File: src/rtl/door_control_pkg.sv
// -----------------------------------------------------------------------------
// door_control_pkg
//   Shared types and constants for the door lock controller.
//   - state_t          : controller state encoding (LOCKED, UNLOCKED, ALARM)
//   - PW_W             : width of every password value
//   - DEFAULT_PASSWORD : power-up value of the stored password
//   - CNT_W            : width of the consecutive-failure counter
// -----------------------------------------------------------------------------
package door_control_pkg;

  localparam int PW_W  = 14;
  localparam int CNT_W = 3;

  localparam logic [PW_W-1:0] DEFAULT_PASSWORD = 14'd1111;

  typedef enum logic [1:0] {
    LOCKED   = 2'd0,
    UNLOCKED = 2'd1,
    ALARM    = 2'd2
  } state_t;

endpackage

File: src/rtl/door_attempt_counter.sv
// -----------------------------------------------------------------------------
// door_attempt_counter
//   Saturating count of consecutive failed password attempts.
//
//   Parameters:
//     MAX_ATTEMPTS : saturation value (legal range 1..7)
//   Ports:
//     clk    in   system clock
//     reset  in   synchronous active-high reset, clears the count
//     clr    in   clear the count; with inc also high the count loads 1
//                 (a failed attempt that restarts the sequence)
//     inc    in   one more failed attempt
//     at_max out  combinational: the count being written this cycle equals
//                 MAX_ATTEMPTS because of an increment
// -----------------------------------------------------------------------------
module door_attempt_counter
  import door_control_pkg::*;
#(
  parameter int unsigned MAX_ATTEMPTS = 3
) (
  input  logic clk,
  input  logic reset,
  input  logic clr,
  input  logic inc,
  output logic at_max
);

  localparam logic [CNT_W-1:0] MAX_C = CNT_W'(MAX_ATTEMPTS);

  logic [CNT_W-1:0] cnt;
  logic [CNT_W-1:0] cnt_nxt;

  // Never wraps: once at MAX_C further increments hold the value.
  function automatic logic [CNT_W-1:0] sat_inc(input logic [CNT_W-1:0] v);
    return (v >= MAX_C) ? MAX_C : v + CNT_W'(1);
  endfunction

  always_comb begin
    cnt_nxt = cnt;
    if (clr)
      cnt_nxt = inc ? CNT_W'(1) : '0;
    else if (inc)
      cnt_nxt = sat_inc(cnt);
  end

  assign at_max = inc && (cnt_nxt == MAX_C);

  always_ff @(posedge clk) begin
    if (reset)
      cnt <= '0;
    else
      cnt <= cnt_nxt;
  end

endmodule

File: src/rtl/door_control.sv
// -----------------------------------------------------------------------------
// door_control
//   Password-protected door lock controller. Authenticates keypad codes
//   against a stored password, drives the lock actuator and latches an alarm
//   after MAX_ATTEMPTS consecutive failed submits.
//
//   Parameters:
//     MAX_ATTEMPTS : consecutive failures that trigger ALARM (1..7)
//   Ports:
//     clk             in   system clock
//     reset           in   synchronous active-high reset (highest priority)
//     submit          in   1-cycle pulse: compare password_in with stored pw
//     password_in     in   keypad code (PW_W bits)
//     new_password    in   replacement code (PW_W bits)
//     change_password in   overwrite stored pw (honoured only in UNLOCKED)
//     unlock_button   in   inside manual release
//     ms_button       in   return-to-main-menu / relock
//     unlock_signal   out  door unlocked   (registered, Moore)
//     lock_signal     out  door locked     (registered, Moore)
//     alarm_signal    out  alarm active    (registered, Moore)
//
//   Build option:
//     DOOR_RESET_PASSWORD_EN : when defined, reset also restores the stored
//                              password to DEFAULT_PASSWORD. When undefined
//                              the stored password survives reset.
// -----------------------------------------------------------------------------
module door_control
  import door_control_pkg::*;
#(
  parameter int unsigned MAX_ATTEMPTS = 3
) (
  input  logic            clk,
  input  logic            reset,
  input  logic            submit,
  input  logic [PW_W-1:0] password_in,
  input  logic [PW_W-1:0] new_password,
  input  logic            change_password,
  input  logic            unlock_button,
  input  logic            ms_button,
  output logic            unlock_signal,
  output logic            lock_signal,
  output logic            alarm_signal
);

  state_t          state;
  state_t          state_nxt;
  logic [PW_W-1:0] stored_pw = DEFAULT_PASSWORD;
  logic            pw_match;
  logic            pw_we;
  logic            cnt_clr;
  logic            cnt_inc;
  logic            cnt_at_max;

  assign pw_match = (password_in == stored_pw);

  door_attempt_counter #(
    .MAX_ATTEMPTS (MAX_ATTEMPTS)
  ) u_attempt_cnt (
    .clk    (clk),
    .reset  (reset),
    .clr    (cnt_clr),
    .inc    (cnt_inc),
    .at_max (cnt_at_max)
  );

  // Next-state, counter control and password write enable. A mismatch from
  // UNLOCKED asserts clr and inc together so the counter restarts at 1.
  always_comb begin
    state_nxt = state;
    cnt_clr   = 1'b0;
    cnt_inc   = 1'b0;
    pw_we     = 1'b0;
    case (state)
      LOCKED: begin
        if (submit) begin
          if (pw_match) begin
            state_nxt = UNLOCKED;
            cnt_clr   = 1'b1;
          end else begin
            cnt_inc   = 1'b1;
            state_nxt = cnt_at_max ? ALARM : LOCKED;
          end
        end else if (unlock_button) begin
          state_nxt = UNLOCKED;
          cnt_clr   = 1'b1;
        end
      end
      UNLOCKED: begin
        if (ms_button) begin
          state_nxt = LOCKED;
          cnt_clr   = 1'b1;
        end else if (submit) begin
          if (pw_match) begin
            cnt_clr = 1'b1;
          end else begin
            cnt_clr   = 1'b1;
            cnt_inc   = 1'b1;
            state_nxt = cnt_at_max ? ALARM : LOCKED;
          end
        end else if (change_password) begin
          pw_we = 1'b1;
        end
      end
      ALARM:   state_nxt = ALARM;
      default: state_nxt = LOCKED;
    endcase
  end

  always_ff @(posedge clk) begin
    if (reset) begin
      state         <= LOCKED;
      unlock_signal <= 1'b0;
      lock_signal   <= 1'b1;
      alarm_signal  <= 1'b0;
`ifdef DOOR_RESET_PASSWORD_EN
      stored_pw     <= DEFAULT_PASSWORD;
`endif
    end else begin
      state         <= state_nxt;
      unlock_signal <= (state_nxt == UNLOCKED);
      lock_signal   <= (state_nxt != UNLOCKED);
      alarm_signal  <= (state_nxt == ALARM);
      if (pw_we)
        stored_pw <= new_password;
    end
  end

endmodule

File: config.mk
export PLATFORM = asap7
export DESIGN_NAME = door_control
export DESIGN_NICKNAME = d
export VERILOG_FILES = /design/src/rtl/door_control_pkg.sv /design/src/rtl/door_attempt_counter.sv /design/src/rtl/door_control.sv
export SDC_FILE = /design/constraint.sdc
export NUM_CORES = 1
export LEC_CHECK = 0
export CAP_MARGIN = 20
export CORE_ASPECT_RATIO = 1.2
export CORE_MARGIN = 2
export CORE_UTILIZATION = 55
export CORNER = TC
export DETAILED_ROUTE_END_ITERATION = 8
export DONT_BUFFER_PORTS = 1
export GPL_ROUTABILITY_DRIVEN = 0
export PLACE_DENSITY = 0.76
export SLEW_MARGIN = 20
export SYNTH_ARGS = -nofsm -noshare
export SYNTH_HDL_FRONTEND = slang
export SYNTH_SLANG_ARGS = --single-unit
File: constraint.sdc
# times in ps, capacitances in fF
create_clock -name clk -period 246 [get_ports clk]
set_input_delay 36.9 -clock clk [delete_from_list [all_inputs] [get_ports clk]]
set_output_delay 36.9 -clock clk [all_outputs]
set_load 0.5 [all_outputs]
==> flow_summary.toml, run 1 <==
[status]
status = "complete, but fails checks"
violations = "negative setup slack"

[power]
p_per_area_nw_per_um2 = 13180
p_leak_nw = 16.70
peakVddDrop_mv = 6.330

[timing]
drv_slew = 0
period_minus_slack_ps = 277.3
setup_viol = 4
max_freq_ghz = 3.606
max_slew.worst_pin.slew_ps = 50.85
grt_setup_unrepaired = "yes"
finalHoldWorstSlack_ps = 4.873
fin_setup_tns_ps = -92.51
hold_violations = 0
fin_skew_ps = 5.923
relSlewSlack_pct = 84.11
fin_crit_sh_pct = 112.7
fin_ws_ps = -31.32

[critical_path]
path_max_fanout = 6
crit_type = "reg -> reg"
endpoint_kind = "flop"
arrival_ps = 329
required_ps = 298
start_kind = "flop"

[cells_and_area]
layout_common_cells = "DFFHQNx1 (20), BUFx3 (20), NAND2x1 (18), BUFx2 (18), OA21x2 (15)"
drive_gt1_share_pct = 42.36
final_cells = 184
nNetsFinal = 179
num_antenna_cells = 0
syn2layout_area_growth_pct = 26.59

[placement]
io_buffers = 0
placed_cells = 164
dp_hpwl_um = 253.7

[logic_synthesis]
ys_types = 24
synth-seq-area-share_pct = 38.54
synth_area_um2 = 15.13
synth.avg_cell_area_um2 = 0.1388
synth_ff_type = "DFFHQNx1"
netlist_instances = 109
yosysWarnings = 1
syn-num-nets = 143
ys_seq_elements = 20
ys_async_sr_fraction_pct = 0

[grt]
grt_max_degree = 29
overflow = 0
grtUsageTotal_pct = 4.433
grt_pass1_wl_um = 502
grt_pass1_vias = 1090

[die]
die-height_um = 9.746
core-area_um2 = 25.37
start_util_pct = 59.66
ios = 37
die_w_um = 8.788
rows = 20
die_area_um2 = 85.65

[detailed_routing]
drtPass1Iterations = 2
wl_um = 316
vias = 1102
ant_nets = 0
via_per_inst = 5.989
wl_per_cell_um = 1.717
drtIter0Drc = 13
route.detailed.drc = 0

[clock_tree]
cts_tree = "done"
insertion_delay_ps = 48
cts.sinks = 20
cts_made_buffers = 3
clockBufferDepth = 2
root_buffer = "BUFx2"
htree_levels = 1
clk_pin_slew_ps = 38

[job]
maxCapViolCount = 0

[hold_path]
hold_class = "in -> reg"
[logic make-up (layout without fill, tap and decap cells)]
family	Yosys count	after routing	share of synthesized area [%]
DFF	20	20	38.54
AOI/OAI and AO/OA	26	26	19.08
xor gates and xnor gates	12	12	13.68
and+or+nand+nor	36	36	22.93
buffers and inverters	15	50	5.780
[metrics by stage]
| step | util [%] | power (mW) | worst slack (ps) | instance area [um2] |
|---|---|---|---|---|
| after global routing | 75.52 | 0.2592 | -33.45 | 19.16 |
| after global placement | 69.66 | 0.2055 | -31.31 | 17.67 |
| after detailed placement | 69.66 | 0.2070 | -37.37 | 17.67 |
| after floorplan | - | 0.1853 | -22.19 | 15.19 |
| after CTS | 75.17 | 0.2525 | -32.36 | 19.07 |
| final | 75.52 | 0.2525 | -31.32 | 19.16 |
[critical path: stages (launching register included)]
cell	delay [ps]
DFFHQNx1	64
XNOR2x2	38
OR4x1	37
OR4x2	54
BUFx3	26
AND3x1	16
AND4x1	16
AO32x1	29
[flip-flops by register name, summed over array words and instances, names as in the netlist]
name	count
alarm_signal	1
u_attempt_cnt.cnt	3
state	1
stored_pw	14
lock_signal	1
[report_power, final]
part | internal [mW] | leakage [nW] | total [mW] | switching (mW)
combinational | 0.0530 | 12.0 | 0.0783 | 0.0253
sequential | 0.118 | 4.44 | 0.129 | 0.0113
clock | 0.0144 | 0.281 | 0.0452 | 0.0308
[cell type report]
class | instances | area (um2)
clock buffer | 3 | 0.2187
sequential | 20 | 5.832
tap | 40 | 1.166
clock inverter | 1 | 0.07290
fill | 129 | 6.211
timing repair buffer | 36 | 2.989
inverter | 10 | 0.4374
multi-input combinational | 74 | 8.442
[final timing paths]
| kind | from | to | slack, ps | depth (start not counted) |
|---|---|---|---|---|
| worst max-delay path | stored_pw[10] | alarm_signal | -31 | 7 |
| worst min-delay path | new_password[13] | stored_pw[13] | 5 | 2 |
| worst max register to register | stored_pw[10] | alarm_signal | -31 | 7 |
| worst min register to register | u_attempt_cnt.cnt[2] | u_attempt_cnt.cnt[2] | 67 | 2 |
[timing repair]
item / CTS / global route
setup buffers: 0 / 1
resized for setup: 1 / 0
endpoints found under the hold margin: 17 / 0
endpoints found under the setup margin: 4 / 4
gates cloned: 0 / 0
pin swaps: 0 / 2
hold buffers: 15 / 0
[per-layer routing]
metal  track usage [%]  vias to the layer above  wire length, um
M1                   -                      427                -
M2               7.220                      551               89
M3               8.148                       95              134
M4               3.808                       29               62
M5               2.858                        0               30
M6                   0                        0                0
M7                   0                        -                0
[Yosys cell counts (2+ instances only)]
| master | instances | share of area (%) |
|---|---|---|
| DFFHQNx1 | 20 | 39 |
| NAND2x1 | 18 | 10 |
| OA21x2 | 15 | 10 |
| INVx1 | 10 | 2.9 |
| XNOR2x1 | 10 | 12 |
| OR4x1 | 5 | 3.4 |
| BUFx2 | 4 | 1.9 |
| AND3x1 | 3 | 1.7 |
| AND4x1 | 3 | 2.0 |
| AO21x1 | 3 | 1.7 |
| AO32x1 | 2 | 1.5 |
| AOI21x1 | 2 | 1.5 |
| NAND3x1 | 2 | 2.1 |
| OR3x1 | 2 | 1.2 |
Note: power is estimated with default switching activity, not from simulation.
==> run 2, diff against run 1 <==
- CORE_ASPECT_RATIO: 1.2 -> 1.5
- SLEW_MARGIN: 20 -> 10
==> run 2 against run 1 <==
Net effect:
- the run still ends with negative setup slack unresolved
- clock power up 11%
- die area grew 0.82%
- sequential power about the same
- combinational power fell by 0.8%
- routed wire length fell by 0.63%
- cell count increased by 2.7%
- hold slack worse by 0.47 ps
- register-to-register slack about the same
- maximum frequency fell by 0.17%
- global-route usage about the same
- non-clock buffer count down 1
- first-iteration DRC count is 62% higher
- critical path type unchanged
- largest cell class unchanged
- highest routed layer unchanged
==> flow_summary.toml, run 2 (synthesized netlist as in run 1, its figures left out) <==
[status]
status = "complete, but fails checks"
violations = "negative setup slack"

[cells_and_area]
layout_common_cells = "DFFHQNx1 (20), BUFx3 (19), NAND2x1 (18), BUFx2 (18), OA21x2 (15)"
regArea_um2 = 5.832
reg.largest.list = "stored_pw: 14 flops, u_attempt_cnt.cnt: 3 flops"
final_common_cell = "DFFHQNx1"
largest_reg_flops = 14
syn2layout_area_growth_pct = 27.46
nNetsFinal = 178
top_register = "stored_pw"
multi_input_area_um2 = 8.442
drive_gt1_share_pct = 41.96
finalInstanceArea_um2 = 19.29
fill_cells = 141
final_cells = 189
num_antenna_cells = 0

[critical_path]
path_max_fanout = 6
required_ps = 296
r2r_end = "alarm_signal"
startpoint = "stored_pw[10]"
endpoint_kind = "flop"
crit_type = "reg -> reg"
regToRegStartpoint = "stored_pw[10]"
start_kind = "flop"
arrival_ps = 328
r2r_setup_slack_ps = -32
ff2ff_path_depth = 7

[detailed_routing]
drtIter0Drc = 21
wl_um = 314
drtPass1Iterations = 2
vias = 1078
routedLengthm2_um = 86
ant_nets = 0
wl_per_cell_um = 1.661
m3WireLength_um = 147
top_layer = "M5"
dr_wl_m4_um = 47
via_per_inst = 5.704
route.detailed.drc = 0

[timing]
drv_slew = 0
fin_ws_ps = -31.80
fin_skew_ps = 3.894
fin_setup_tns_ps = -86.71
period_minus_slack_ps = 277.8
max_slew.worst_pin.slew_ps = 58.62
hold_violations = 0
relSlewSlack_pct = 81.68
setup_viol = 4
fin_crit_sh_pct = 112.9
grt_setup_unrepaired = "yes"
max_freq_ghz = 3.600

[clock_tree]
insertion_delay_ps = 47
clk_pin_slew_ps = 36
cts_tree = "done"
clockBufferDepth = 2
root_buffer = "BUFx2"
cts_made_buffers = 3
cts.sinks = 20
htree_levels = 1

[placement]
io_buffers = 0
placed_cells = 169
place_ws_ps = -35.42
place_area_um2 = 17.76
dp_hpwl_um = 252.9

[hold_path]
min-delay-start = "reset"
hold_depth = 2
hold_end = "u_attempt_cnt.cnt[1]"
hold_class = "in -> reg"

[grt]
grt_pass1_wl_um = 495
grt_pass1_vias = 1097
overflow = 0
grtUsageTotal_pct = 4.481
grt_max_degree = 29

[die]
core-area_um2 = 26.16
rows = 23
ios = 37
die-height_um = 10.43
start_util_pct = 57.86
die_area_um2 = 86.35
die_w_um = 8.283

[power]
p_per_area_nw_per_um2 = 13320
peakVddDrop_mv = 5.520
p_leak_nw = 16.59

[job]
maxCapViolCount = 0
## run 2: cell count changes in the layout (fill, tap and decap cells not counted)
cell | previous run | this run
BUFx3 | 20 | 19
BUFx4f | 0 | 1
INVx3 | 1 | 0
## run 2: power by group
| part | leakage, nW | internal, mW | switching [mW] |
|---|---|---|---|
| Clock | 0.341 | 0.0200 | 0.0302 |
| Combinational | 11.8 | 0.0526 | 0.0251 |
| Sequential | 4.44 | 0.118 | 0.0113 |
## run 2: metrics by stage
step | power, mW | util [%] | hold WS, ps
floorplan | 0.1853 | - | 47.74
global placement | 0.2053 | 67.89 | 47.85
finish | 0.2570 | 73.75 | 4.398
global route | 0.2641 | 73.75 | 2.282
detailed placement | 0.2066 | 67.89 | 47.80
CTS | 0.2573 | 73.75 | 4.437
## run 2: area by class of cell
cell class              instances  area share, %
flip-flops and latches         20          30.23
inverters                      10          2.268
clock buffers                   4          1.738
well taps                      46          6.954
multi-input cells              74          43.76
repair buffers                 35          15.04
## run 2: worst max-delay path: stages (launching register included)
cell      delay, ps
DFFHQNx1         63
XNOR2x2          38
OR4x1            37
OR4x2            54
BUFx3            25
AND3x1           16
AND4x1           17
AO32x1           29
## run 2: how the worst max path moves through the flow
| stage | endpoint | slack (ps) |
|---|---|---|
| finish | alarm_signal | -32 |
| global placement | alarm_signal | -32 |
| detailed placement | alarm_signal | -35 |
| floorplan | alarm_signal | -22 |
| global route | alarm_signal | -39 |
| CTS | alarm_signal | -30 |
## run 2: layer usage
layer	global-route usage, %	up-vias
M1	-	424
M7	0	-
M3	8.582	72
M5	3.355	0
M4	3.394	28
M2	6.828	554
M6	0	0
## run 2: what timing repair did
item / in CTS / in global routing
pin swaps: 1 / 1
setup buffers: 1 / 0
endpoints found under the hold margin: 17 / 0
hold buffers: 15 / 0
cloned: 0 / 0
gates resized for setup: 1 / 0
endpoints found under the setup margin: 4 / 4
==> run 3, diff against run 2 <==
- CTS_BUF_LIST: default -> BUFx8_ASAP7_75t_R
- PLACE_DENSITY: 0.76 -> 0.73
- REMOVE_ABC_BUFFERS: default -> 1
- clock period: 246 -> 265 ps (I/O delays scaled with it)
==> run 3 against run 2 <==
Net effect:
- the flow still finishes with violations (negative setup slack)
- sequential power decreased by 7%
- non-clock buffer count fell by 7
- worst setup slack improved by 20 ps
- register-to-register slack better by 20 ps
- clock skew decreased by 1.8 ps
- clock power up 40%
- global-route usage shrank 0.37 points
- sequential share of layout area grew 0.44 points
- hold slack got worse by 3.0 ps
- final area fell by 1.4%
- maximum frequency is 0.42% higher
- critical endpoint unchanged
- largest cell class unchanged
- largest power group unchanged
==> flow_summary.toml, run 3 (synthesized netlist as in run 1, its figures left out) <==
[status]
status = "complete, but fails checks"
violations = "negative setup slack"

[grt]
overflow = 0
grt_pass1_vias = 995
grt_pass1_wl_um = 450
grt_max_degree = 29
grtUsageTotal_pct = 4.112

[power]
peakVddDrop_mv = 5.601
seq_power_share_pct = 46.2
pwr-share-clk_pct = 27.0
combPwrFrac_pct = 26.8
intPower_uw = 197.9
netSwitchingFraction_pct = 24.06
p_leak_nw = 16.44
net-switching-power_uw = 62.70
p_per_area_nw_per_um2 = 13710

[cells_and_area]
num_antenna_cells = 0
final_common_cell = "DFFHQNx1"
syn2layout_area_growth_pct = 25.63
drive_gt1_share_pct = 38.24
layout_common_cells = "DFFHQNx1 (20), NAND2x1 (18), BUFx3 (18)"
nNetsFinal = 171
top_register = "stored_pw"
reg.largest.list = "stored_pw: 14 flops, u_attempt_cnt.cnt: 3 flops"
largest_reg_flops = 14

[timing]
fin_ws_ps = -11.63
relSlewSlack_pct = 84.30
max_freq_ghz = 3.615
fin_skew_ps = 2.084
fin_setup_tns_ps = -11.63
max_slew.worst_pin.slew_ps = 50.23
hold_violations = 0
finalHoldWorstSlack_ps = 1.367
fin_crit_sh_pct = 104.4
setup_viol = 1
drv_slew = 0
grt_setup_unrepaired = "yes"
period_minus_slack_ps = 276.6

[detailed_routing]
wl_um = 286
dr_wl_m4_um = 45
vias = 1009
wl_per_cell_um = 1.571
route.detailed.drc = 0
ant_nets = 0
m3WireLength_um = 122
via_per_inst = 5.544
drtIter0Drc = 20
top_layer = "M5"
drtPass1Iterations = 4
routedLengthm2_um = 89

[clock_tree]
root_buffer = "BUFx8"
clockBufferDepth = 2
cts_tree = "done"
cts.sinks = 20
insertion_delay_ps = 45
clk_pin_slew_ps = 16
cts_made_buffers = 3
htree_levels = 1

[critical_path]
crit_type = "reg -> reg"
start_kind = "flop"
crit_chain = "XNOR2x2 -> OR4x1 -> OR4x1 -> BUFx3 -> AND3x1 -> AND4x1 -> AO32x1"
required_ps = 307
crit_top_cell = "OR4x1"
slowest_delay_ps = 57
endpoint_kind = "flop"
arrival_ps = 318
crit_family = "simple AND/OR/NAND/NOR gates"
path_max_fanout = 5
slowest_stage = "DFFHQNx1"
cp.buffers_inverters = 1

[placement]
dp_hpwl_um = 237.6
io_buffers = 0
place_ws_ps = -12.49

[die]
rows = 23
die-height_um = 10.43
die_area_um2 = 86.35
core-area_um2 = 26.16
start_util_pct = 57.86
die_w_um = 8.283
ios = 37

[hold_path]
hold_class = "in -> reg"

[job]
maxCapViolCount = 0
run 3: cell types whose count changed in the layout (fill, tap and decap cells not counted), sizes merged:
cell | previous run | this run
INV | 10 | 11
BUF | 39 | 31
run 3: stage by stage:
step / power, mW / area (um2) / std cells / utilization, %
global route: 0.2692 / 19.01 / 182 / 72.69
floorplan: 0.1709 / 14.70 / 104 / -
global placement: 0.1901 / 17.67 / 168 / 67.56
CTS: 0.2596 / 18.36 / 173 / 70.18
finish: 0.2606 / 19.01 / 182 / 72.69
detailed placement: 0.1910 / 17.67 / 168 / 67.56
run 3: area by class of cell:
cell class / instances / area, um2
Sequential cell: 20 / 5.832
Fill cell: 130 / 7.144
Timing Repair Buffer: 28 / 2.377
Clock inverter: 1 / 0.07290
Clock buffer: 3 / 0.5249
Multi-Input combinational cell: 74 / 8.427
Inverter: 10 / 0.4374
Tap cell: 46 / 1.341
run 3: power by group through the flow:
stage	Clock (mW)	Sequential (mW)	Combinational [mW]
after floorplan	0	0.124	0.0466
after global placement	0	0.123	0.0671
after detailed placement	0	0.124	0.0675
after CTS	0.0709	0.121	0.0679
after global routing	0.0753	0.121	0.0727
final	0.0703	0.120	0.0698
run 3: metal layers:
layer / GRT usage, % / up-vias
M6: 0 / 0
M5: 2.889 / 0
M7: 0 / -
M3: 7.297 / 61
M2: 6.564 / 513
M1: - / 414
M4: 3.776 / 21
run 3: what timing repair did:
item                       4_1_cts  5_1_grt
gates cloned                     0        0
resized for setup                0        0
pin swaps                        6        1
hold endpoints to repair         0        9
setup endpoints to repair        2        3
setup buffers                    1        0
hold buffers                     0        9
run 3: worst paths after layout:
path | from | end | slack, ps | cells past startpoint
setup reg to reg | stored_pw[10] | alarm_signal | -12 | 7
hold reg to reg | stored_pw[9] | stored_pw[9] | 68 | 2
setup / recovery | stored_pw[10] | alarm_signal | -12 | 7
hold / removal | new_password[1] | stored_pw[1] | 1 | 1
